===== config.mk =====
export PLATFORM = asap7
export DESIGN_NAME = uart_tx_rv32
export DESIGN_NICKNAME = d
export VERILOG_FILES = /design/src/rtl/uart_tx_rv32.sv
export SDC_FILE = /design/constraint.sdc
export NUM_CORES = 1
export LEC_CHECK = 0
export BUFFER_PORTS_ARGS = -buffer_cell BUFx2_ASAP7_75t_R
export CAP_MARGIN = 20
export CORE_MARGIN = 1.5
export CORE_UTILIZATION = 45
export CORNER = BC
export CTS_CLUSTER_DIAMETER = 15
export CTS_CLUSTER_SIZE = 24
export DETAILED_ROUTE_END_ITERATION = 10
export GPL_TIMING_DRIVEN = 0
export PLACE_DENSITY = 0.64
export SYNTH_ARGS = -nofsm -noshare
export SYNTH_HDL_FRONTEND = slang
export SYNTH_SLANG_ARGS = --single-unit

===== constraint.sdc =====
# times in ps, capacitances in fF
create_clock -name iCLK -period 220 [get_ports iCLK]
set_clock_uncertainty 20 [all_clocks]
set_input_delay 33 -clock iCLK [delete_from_list [all_inputs] [get_ports iCLK]]
set_output_delay 33 -clock iCLK [all_outputs]
set_load 1 [all_outputs]

===== src/rtl/uart_tx_rv32.sv =====
// -----------------------------------------------------------------------------
// uart_tx_rv32
//   Buffered UART transmitter for the top-level serial pin. Bytes arrive from
//   the core-side bus over a valid/ready handshake. They are queued in a small
//   FIFO and then serialised LSB first at CLK_DIV clocks per bit.
//
// Parameters
//   CLK_DIV     clock cycles per UART bit (>= 2)
//   FIFO_DEPTH  byte FIFO entries (power of 2, >= 2)
//   LVL_W       width of oLEVEL, $clog2(FIFO_DEPTH)+1
//
// Ports
//   iCLK    in   1      system clock, rising edge
//   iRST    in   1      asynchronous active-high reset
//   iDATA   in   8      byte to transmit
//   iVALID  in   1      iDATA valid this cycle
//   oREADY  out  1      FIFO can accept a byte this cycle
//   oTX     out  1      serial line, idle high, driven from a flop
//   oBUSY   out  1      frame on the line or FIFO non-empty
//   oLEVEL  out  LVL_W  bytes currently held in the FIFO
//
// Build option
//   UART_TX_PARITY_EN  when defined, an even-parity bit is inserted between
//                      the data bits and the stop bit (8E1). When undefined,
//                      the frame is 8N1.
// -----------------------------------------------------------------------------
module uart_tx_rv32 #(
  parameter int CLK_DIV    = 868,
  parameter int FIFO_DEPTH = 4,
  parameter int LVL_W      = $clog2(FIFO_DEPTH) + 1
) (
  input  logic             iCLK,
  input  logic             iRST,
  input  logic [7:0]       iDATA,
  input  logic             iVALID,
  output logic             oREADY,
  output logic             oTX,
  output logic             oBUSY,
  output logic [LVL_W-1:0] oLEVEL
);

  localparam int PTR_W  = $clog2(FIFO_DEPTH);
  localparam int BAUD_W = $clog2(CLK_DIV);

  localparam logic [BAUD_W-1:0] BAUD_LAST = BAUD_W'(CLK_DIV - 1);
  localparam logic [LVL_W-1:0]  LVL_FULL  = LVL_W'(FIFO_DEPTH);

`ifdef UART_TX_PARITY_EN
  typedef enum logic [2:0] {IDLE, START, DATA, PARITY, STOP} state_t;
`else
  typedef enum logic [1:0] {IDLE, START, DATA, STOP} state_t;
`endif

  state_t            state_q, state_d;
  logic [7:0]        fifoMem_q [FIFO_DEPTH];
  logic [PTR_W-1:0]  wrPtr_q, wrPtr_d;
  logic [PTR_W-1:0]  rdPtr_q, rdPtr_d;
  logic [LVL_W-1:0]  count_q, count_d;
  logic [BAUD_W-1:0] baudCnt_q, baudCnt_d;
  logic [2:0]        bitIdx_q, bitIdx_d;
  logic [7:0]        shiftReg_q, shiftReg_d;
  logic              tx_q, tx_d;
`ifdef UART_TX_PARITY_EN
  logic              parity_q, parity_d;
`endif

  logic       push;
  logic       pop;
  logic       baudLast;
  logic [7:0] fifoHead;

  assign oREADY   = (count_q != LVL_FULL);
  assign push     = iVALID && oREADY;
  assign baudLast = (baudCnt_q == BAUD_LAST);
  assign fifoHead = fifoMem_q[rdPtr_q];

  assign oTX    = tx_q;
  assign oLEVEL = count_q;
  assign oBUSY  = (state_q != IDLE) || (count_q != '0);

  // FIFO storage carries no reset; emptiness is tracked by the pointers and count.
  always_ff @(posedge iCLK) begin
    if (push) begin
      fifoMem_q[wrPtr_q] <= iDATA;
    end
  end

  // Next-state logic for the frame sequencer. A pop happens either from IDLE
  // or on the final cycle of a stop bit, so queued frames run back to back.
  always_comb begin
    state_d    = state_q;
    baudCnt_d  = baudCnt_q;
    bitIdx_d   = bitIdx_q;
    shiftReg_d = shiftReg_q;
`ifdef UART_TX_PARITY_EN
    parity_d   = parity_q;
`endif
    pop        = 1'b0;

    unique case (state_q)
      IDLE: begin
        if (count_q != '0) begin
          pop        = 1'b1;
          shiftReg_d = fifoHead;
`ifdef UART_TX_PARITY_EN
          parity_d   = ^fifoHead;
`endif
          bitIdx_d   = 3'd0;
          baudCnt_d  = '0;
          state_d    = START;
        end
      end

      START: begin
        if (baudLast) begin
          baudCnt_d = '0;
          state_d   = DATA;
        end else begin
          baudCnt_d = baudCnt_q + BAUD_W'(1);
        end
      end

      DATA: begin
        if (baudLast) begin
          baudCnt_d  = '0;
          shiftReg_d = {1'b0, shiftReg_q[7:1]};
          if (bitIdx_q == 3'd7) begin
`ifdef UART_TX_PARITY_EN
            state_d = PARITY;
`else
            state_d = STOP;
`endif
          end else begin
            bitIdx_d = bitIdx_q + 3'd1;
          end
        end else begin
          baudCnt_d = baudCnt_q + BAUD_W'(1);
        end
      end

`ifdef UART_TX_PARITY_EN
      PARITY: begin
        if (baudLast) begin
          baudCnt_d = '0;
          state_d   = STOP;
        end else begin
          baudCnt_d = baudCnt_q + BAUD_W'(1);
        end
      end
`endif

      STOP: begin
        if (baudLast) begin
          baudCnt_d = '0;
          if (count_q != '0) begin
            pop        = 1'b1;
            shiftReg_d = fifoHead;
`ifdef UART_TX_PARITY_EN
            parity_d   = ^fifoHead;
`endif
            bitIdx_d   = 3'd0;
            state_d    = START;
          end else begin
            state_d = IDLE;
          end
        end else begin
          baudCnt_d = baudCnt_q + BAUD_W'(1);
        end
      end

      default: begin
        state_d = IDLE;
      end
    endcase

    // The line level is decoded from the next state so that oTX comes straight from a flop.
    tx_d = 1'b1;
    unique case (state_d)
      IDLE:    tx_d = 1'b1;
      START:   tx_d = 1'b0;
      DATA:    tx_d = shiftReg_d[0];
`ifdef UART_TX_PARITY_EN
      PARITY:  tx_d = parity_d;
`endif
      STOP:    tx_d = 1'b1;
      default: tx_d = 1'b1;
    endcase
  end

  // FIFO pointer and occupancy bookkeeping; a simultaneous push and pop leaves the count unchanged.
  always_comb begin
    wrPtr_d = push ? (wrPtr_q + PTR_W'(1)) : wrPtr_q;
    rdPtr_d = pop  ? (rdPtr_q + PTR_W'(1)) : rdPtr_q;
    count_d = count_q;
    unique case ({push, pop})
      2'b10:   count_d = count_q + LVL_W'(1);
      2'b01:   count_d = count_q - LVL_W'(1);
      default: count_d = count_q;
    endcase
  end

  // All sequencer and FIFO control state; reset forces the line high at once and empties the FIFO.
  always_ff @(posedge iCLK or posedge iRST) begin
    if (iRST) begin
      state_q    <= IDLE;
      wrPtr_q    <= '0;
      rdPtr_q    <= '0;
      count_q    <= '0;
      baudCnt_q  <= '0;
      bitIdx_q   <= 3'd0;
      shiftReg_q <= 8'h00;
      tx_q       <= 1'b1;
`ifdef UART_TX_PARITY_EN
      parity_q   <= 1'b0;
`endif
    end else begin
      state_q    <= state_d;
      wrPtr_q    <= wrPtr_d;
      rdPtr_q    <= rdPtr_d;
      count_q    <= count_d;
      baudCnt_q  <= baudCnt_d;
      bitIdx_q   <= bitIdx_d;
      shiftReg_q <= shiftReg_d;
      tx_q       <= tx_d;
`ifdef UART_TX_PARITY_EN
      parity_q   <= parity_d;
`endif
    end
  end

endmodule


==> results.yml, run 1 <==
clock_network:
  clockBufferDepth: 2
  clk_pin_slew_ps: 27
  cts_root_buffer: "BUFx2"
  cts_tree: "done"
  cts_max_level: 3
  cts_made_buffers: 9
  worstSkewPairLatency_ps: 46
  cts_sinks: 63
setup_path:
  cp-start-kind: "register"
  critical_path_class: "register to register"
  crit_chain: "OR2x2, OR5x1, OA31x2, NOR2x1, BUFx6f, OA21x2, AO221x2"
  rr_worst_depth: 7
  required_ps: 234
  max_stage_delay_ps: 47
  critPathCaptureType: "register"
  ff2ff_setup_slack_ps: -9
  cp.arrival_ps: 242
  reg2reg_from: "baudCnt_q[1]"
  regToRegEndpoint: "shiftReg_q[5]"
  cpMaxStageDelayCell: "DFFASRHQNx1"
  critPathMaxFanout: 9
route:
  wl_per_cell_um: 1.637
  wl_m3_um: 424
  drtIter0Drc: 74
  via_count: 3312
  wl_m2_um: 360
  drc: 0
  avgViaCountPerCell: 6.357
  ant_nets: 0
  wl_um: 853
  first_pass_iters: 4
  m4_length_um: 41
placement:
  globalplace.congestion: 0.5150
  dpl_cell_area_sq_um: 51.53
  io_buffers: 16
  hpwlAfterDp_um: 580.4
min_path:
  holdCritPathClass: "primary input to register"
  hold_path_depth: 4
  hold_start: "iDATA[6]"
  hold_end: "fifoMem_q[0][6]"
timing:
  setup_tns_ps: -72.50
  max_slew.worst_pin.slew_ps: 203.4
  hold_violations: 0
  final-setup-viol-count: 14
  rsz0062_at_grt: "true"
  report.final.slew_viol_count: 0
  min_period_ps: 228.7
  fmax_mhz: 4373
  finalCritPeriodShare_pct: 103.9
  max-slew-margin-rel_pct: 36.43
  setup_ws_ps: -8.652
global_route:
  grtUsageTotal_pct: 6.102
  grt_overflow: 0
  grt_max_degree: 32
  grt_pass1_wl_mm: 1.425
  first_global_vias: 3081
logic_synthesis:
  synth_flop_cell: "DFFHQNx1"
  syn_area_per_cell_sq_um: 0.1369
  synthAdderAreaFrac_pct: 0
  synth_cells: 342
  synthSimpleGateAreaFrac_pct: 21.76
  yosysWarnings: 1
  async_flop_share_pct: 49.21
  synth_compound_area_share_pct: 23.29
  netlist_area_sq_um: 46.83
  yosysMostFrequentCell: "AO21x1"
  yosys-top-cells-count: "AO21x1, INVx1, NOR2x1, DFFHQNx1, DFFASRHQNx1"
  ys_types: 37
  synth_xor_area_share_pct: 3.113
  synth_comb_area_leader: "compound AO/OA/AOI/OAI gates"
  yosysSeqAreaShare_pct: 45.02
  synth_area_leaders: "DFFASRHQNx1, DFFHQNx1, AO21x1"
  synth_top_area_cell: "DFFASRHQNx1"
  synth_top_area_share_pct: 25.09
  synth-seq-cells: 63
die:
  die_height_um: 13.20
  ios: 17
  core_area_sq_um: 101.4
  die_x_um: 13.20
  dieArea_sq_um: 174.3
  rows: 37
  initial_utilization_pct: 46.18
power_and_ir_drop:
  p_per_area_mw_per_mm2: 27160
  max-vdd-ir-drop_mv: 7.115
  p_leak_nw: 36.53
layout:
  area_growth_pct: 23.35
  design_area_sq_um: 57.77
  n_fill_cell: 554
  multi_input_area_sq_um: 22.98
  drive_above_1_share_pct: 37.58
  nNetsFinal: 453
  register_area_sq_um: 21.08
  diodes: 0
flow_run:
  drv_cap: 0
outcome:
  violations: "negative setup slack"
  status: "complete, but fails checks"
[cell families (layout without fill, tap and decap cells)]
family          count (synthesis)  after routing
flops                          63             63
compound gates                102            102
simple gates                  110            110
xor+xnor                        9              9
buf+inv                        57            132
other cells                     1             31
[worst max path at each step]
stage | startpoint | to | slack (ps) | cells past startpoint
floorplan | baudCnt_q[0] | shiftReg_q[1] | -11 | 7
global placement | baudCnt_q[1] | shiftReg_q[5] | -27 | 7
detailed placement | baudCnt_q[1] | shiftReg_q[6] | -27 | 7
CTS | baudCnt_q[1] | shiftReg_q[5] | -7 | 7
global route | baudCnt_q[1] | shiftReg_q[5] | -14 | 7
finish | baudCnt_q[1] | shiftReg_q[5] | -9 | 7
[critical path, delay by kind of cell (launching register included)]
| kind | cells | cell delay, ps |
|---|---|---|
| compound gates | 3 | 58 |
| buf+inv | 1 | 18 |
| flops | 1 | 47 |
| simple gates | 3 | 70 |
[state kept, by name (all words and copies together), names as in the netlist]
name and flops:
oLEVEL 3, shiftReg_q 8, rdPtr_q 2, state_q 2
wrPtr_q 2, oTX 1, baudCnt_q 10, bitIdx_q 3
fifoMem_q 32
[area by class of cell]
| type | instances | area share [%] |
|---|---|---|
| buffer | 11 | 2.070 |
| clock buffer | 12 | 2.776 |
| clock inverter | 4 | 0.5048 |
| inverter | 42 | 3.205 |
| multi-input combinational | 221 | 39.78 |
| sequential | 63 | 36.50 |
| tap | 74 | 3.735 |
| tie | 31 | 2.347 |
| timing repair buffer | 63 | 9.086 |
[repair_timing]
item | in CTS | in global routing
pin swaps | 17 | 6
resized for setup | 10 | 4
hold buffers | 17 | 0
cloned | 0 | 0
setup buffers | 23 | 7
endpoints found under the setup margin | 38 | 21
endpoints found under the hold margin | 33 | 0
[cells in the final DEF, fill, tap and decap left out, types with 2 or more instances in the layout]
| master | synthesis | routed |
|---|---|---|
| AND2x2 | 11 | 11 |
| AO21x1 | 52 | 52 |
| XOR2x2 | 2 | 2 |
| NAND2x1 | 19 | 18 |
| OR4x1 | 4 | 4 |
| DFFASRHQNx1 | 31 | 31 |
| NAND2x2 | 1 | 2 |
| XNOR2x2 | 6 | 6 |
| NOR2x1 | 37 | 35 |
| OA21x2 | 11 | 11 |
| BUFx2 | 10 | 46 |
| AND2x4 | 3 | 3 |
| TIEHIx1 | 1 | 31 |
| INVx1 | 42 | 41 |
| OR3x1 | 8 | 8 |
| BUFx6f | 2 | 8 |
| AND3x1 | 9 | 7 |
| AND3x4 | 0 | 2 |
| INVx3 | 0 | 4 |
| AO221x2 | 6 | 6 |
| BUFx3 | 2 | 29 |
| OR2x2 | 7 | 7 |
| AND4x1 | 4 | 3 |
| OR3x2 | 2 | 2 |
| DFFHQNx1 | 32 | 32 |
| BUFx24 | 0 | 2 |
| OA211x2 | 19 | 19 |
| OAI21x1 | 7 | 7 |
| OR5x1 | 3 | 3 |
| AND4x2 | 1 | 2 |
| NOR2x2 | 0 | 2 |
[report_power, final]
group / switching, mW / leakage, nW / total (mW) / internal [mW]
clock network: 0.172 / 1.54 / 0.362 / 0.190
registers: 0.105 / 8.53 / 0.715 / 0.610
logic: 0.219 / 26.5 / 0.491 / 0.272
[metal layers]
layer	GRT usage (%)	vias to the layer above	part of all wire (%)
M1	-	1326	-
M2	13.66	1837	42
M3	12.47	124	50
M4	1.210	25	4.8
M5	2.302	0	3.2
M6	0	0	0
M7	0	-	0
[stage by stage]
step	setup slack, ps	instances	hold WS [ps]	util [%]	total power [mW]
finish	-8.652	521	4.848	56.96	1.569
global route	-13.56	521	1.975	56.96	1.623
CTS	-6.839	516	3.551	56.31	1.576
detailed placement	-26.98	462	22.40	50.81	1.203
global placement	-26.63	462	22.33	50.81	1.199
floorplan	-11.03	372	16.58	-	1.142
Power figures use the tool's default switching activity.
==> run 2: changes to the inputs <==
Settings changed: CORE_UTILIZATION 45 to 55, PLACE_DENSITY 0.64 to 0.76.
==> run 2 against run 1 <==
Net effect:
- the flow still finishes with violations (negative setup slack)
- routed wire length grew 0.59%
- non-clock buffer count grew 3
- clock-buffer cell count down 1
- cell area down 0.93%
- combinational power increased by 1%
- flip-flop and latch count stayed put
- global-route usage up 1.1 points
- setup slack worse by 0.82 ps
- maximum frequency decreased by 0.36%
==> results.yml, run 2 (same netlist as run 1, synthesis figures left out) <==
clock_network:
  clockBufferDepth: 2
  cts_made_buffers: 9
  cts_root_buffer: "BUFx2"
  worstSkewPairLatency_ps: 47
  cts_tree: "done"
  cts_max_level: 3
  cts_sinks: 63
  clk_pin_slew_ps: 28
route:
  wl_per_cell_um: 1.663
  ant_nets: 0
  avgViaCountPerCell: 6.444
  first_pass_iters: 3
  wl_um: 858
  drtIter0Drc: 90
  via_count: 3325
  drc: 0
layout:
  regMostFlops: "fifoMem_q"
  fin_cells: 516
  nNetsFinal: 456
  top_regs: "fifoMem_q x32, baudCnt_q x10, shiftReg_q x8"
  design_area_sq_um: 57.23
  final_cell_mix: "AO21x1, BUFx2, INVx1"
  diodes: 0
  drive_above_1_share_pct: 37.33
  layout_commonest_cell: "AO21x1"
  n_fill_cell: 429
  largest_reg_flops: 32
  area_growth_pct: 22.20
placement:
  io_buffers: 16
  globalplace.congestion: 0.5506
  placedCellCount: 454
  dpl_cell_area_sq_um: 51.29
  pre_cts_ws_ps: -25.95
  hpwlAfterDp_um: 570.1
min_path:
  holdCritPathClass: "primary input to register"
power_and_ir_drop:
  max-vdd-ir-drop_mv: 6.070
  p_leak_nw: 36.12
  p_per_area_mw_per_mm2: 26850
timing:
  hold_violations: 0
  finalCritPeriodShare_pct: 104.3
  max-slew-margin-rel_pct: 36.66
  min_period_ps: 229.5
  fmax_mhz: 4358
  final-setup-viol-count: 15
  report.final.slew_viol_count: 0
  setup_ws_ps: -9.475
  max_slew.worst_pin.slew_ps: 202.7
  rsz0062_at_grt: "true"
global_route:
  grt_pass1_wl_mm: 1.422
  grt_max_degree: 32
  first_global_vias: 3126
  grt_overflow: 0
  grtUsageTotal_pct: 7.213
setup_path:
  cp.arrival_ps: 242
  reg2reg_from: "baudCnt_q[0]"
  crit_chain: "OR2x2, OR5x1, OA31x2, NOR2x1, BUFx6f, OA21x2, AO221x2"
  ff2ff_setup_slack_ps: -9
  regToRegEndpoint: "shiftReg_q[2]"
  critPathCaptureType: "register"
  max_stage_delay_ps: 49
  cp-start-kind: "register"
  endpoint: "shiftReg_q[2]"
  required_ps: 233
  cpMaxStageDelayCell: "DFFASRHQNx1"
  critical_path_class: "register to register"
  rr_worst_depth: 7
  crit_start: "baudCnt_q[0]"
  critPathMaxFanout: 8
flow_run:
  drv_cap: 0
die:
  core_area_sq_um: 81.79
  ios: 17
  initial_utilization_pct: 57.25
  dieArea_sq_um: 149.5
  rows: 33
  die_height_um: 12.23
  die_x_um: 12.23
outcome:
  status: "complete, but fails checks"
  violations: "negative setup slack"
## run 2: changes by cell type in the layout (fill, tap and decap cells not counted), moves of 2 or more
| cell | before | now |
|---|---|---|
| AND3x1 | 7 | 9 |
| AND3x4 | 2 | 0 |
| BUFx2 | 46 | 48 |
| INVx3 | 4 | 2 |
| INVx5 | 0 | 3 |
## run 2: through the flow
stage	util (%)	hold slack (ps)	TNS (ps)	power, mW
detailed placement	62.71	22.84	-377.4	1.206
global placement	62.71	21.88	-322.9	1.200
global route	69.96	2.390	-165.3	1.585
CTS	68.97	3.442	-63.31	1.526
floorplan	-	16.58	-87.99	1.142
finish	69.96	3.555	-94.68	1.536
## run 2: worst min path at each step
stage / slack, ps / start / end / cells past startpoint
2_1_floorplan: 17 / iDATA[0] / fifoMem_q[0][0] / 1
3_3_place_gp: 22 / bitIdx_q[2] / bitIdx_q[2] / 1
3_5_place_dp: 23 / bitIdx_q[2] / bitIdx_q[2] / 1
4_1_cts: 3 / iDATA[6] / fifoMem_q[1][6] / 4
5_1_grt: 2 / iDATA[6] / fifoMem_q[1][6] / 4
6_report: 4 / iDATA[5] / fifoMem_q[0][5] / 4
## run 2: worst max-delay path, delay by kind of cell, from the launching register on
kind	cells	cell delay, ps
compound gates	3	57
buf+inv	1	17
flops	1	49
simple gates	3	70
## run 2: area by class of cell
cell class	count	area, sq um	share of cell area [%]
multi-input combinational	221	22.70	39.67
clock inverter	5	0.4520	0.7898
tap	66	1.925	3.363
tie	31	1.356	2.369
inverter	42	1.837	3.210
sequential	63	21.08	36.84
timing repair buffer	64	5.380	9.401
clock buffer	11	1.210	2.115
buffer	13	1.283	2.242
## run 2: timing repair
| action | 4_1_cts | 5_1_grt |
|---|---|---|
| hold buffers | 17 | 0 |
| resized for setup | 6 | 3 |
| setup buffers | 24 | 7 |
| pin swaps | 13 | 6 |
| endpoints found under the setup margin | 37 | 17 |
| hold endpoints to repair | 33 | 0 |
## run 2: routing by layer
metal | track usage [%] | routed length (um)
M2 | 15.94 | 338
M3 | 15.09 | 433
M4 | 1.702 | 65
M5 | 2.218 | 20
M6 | 0 | 0
M7 | 0 | 0
## run 2: power breakdown
part	switching, mW	internal, mW	total (mW)
combinational	0.227	0.270	0.497
clock	0.181	0.142	0.324
sequential	0.106	0.610	0.716
total	0.514	1.02	1.54
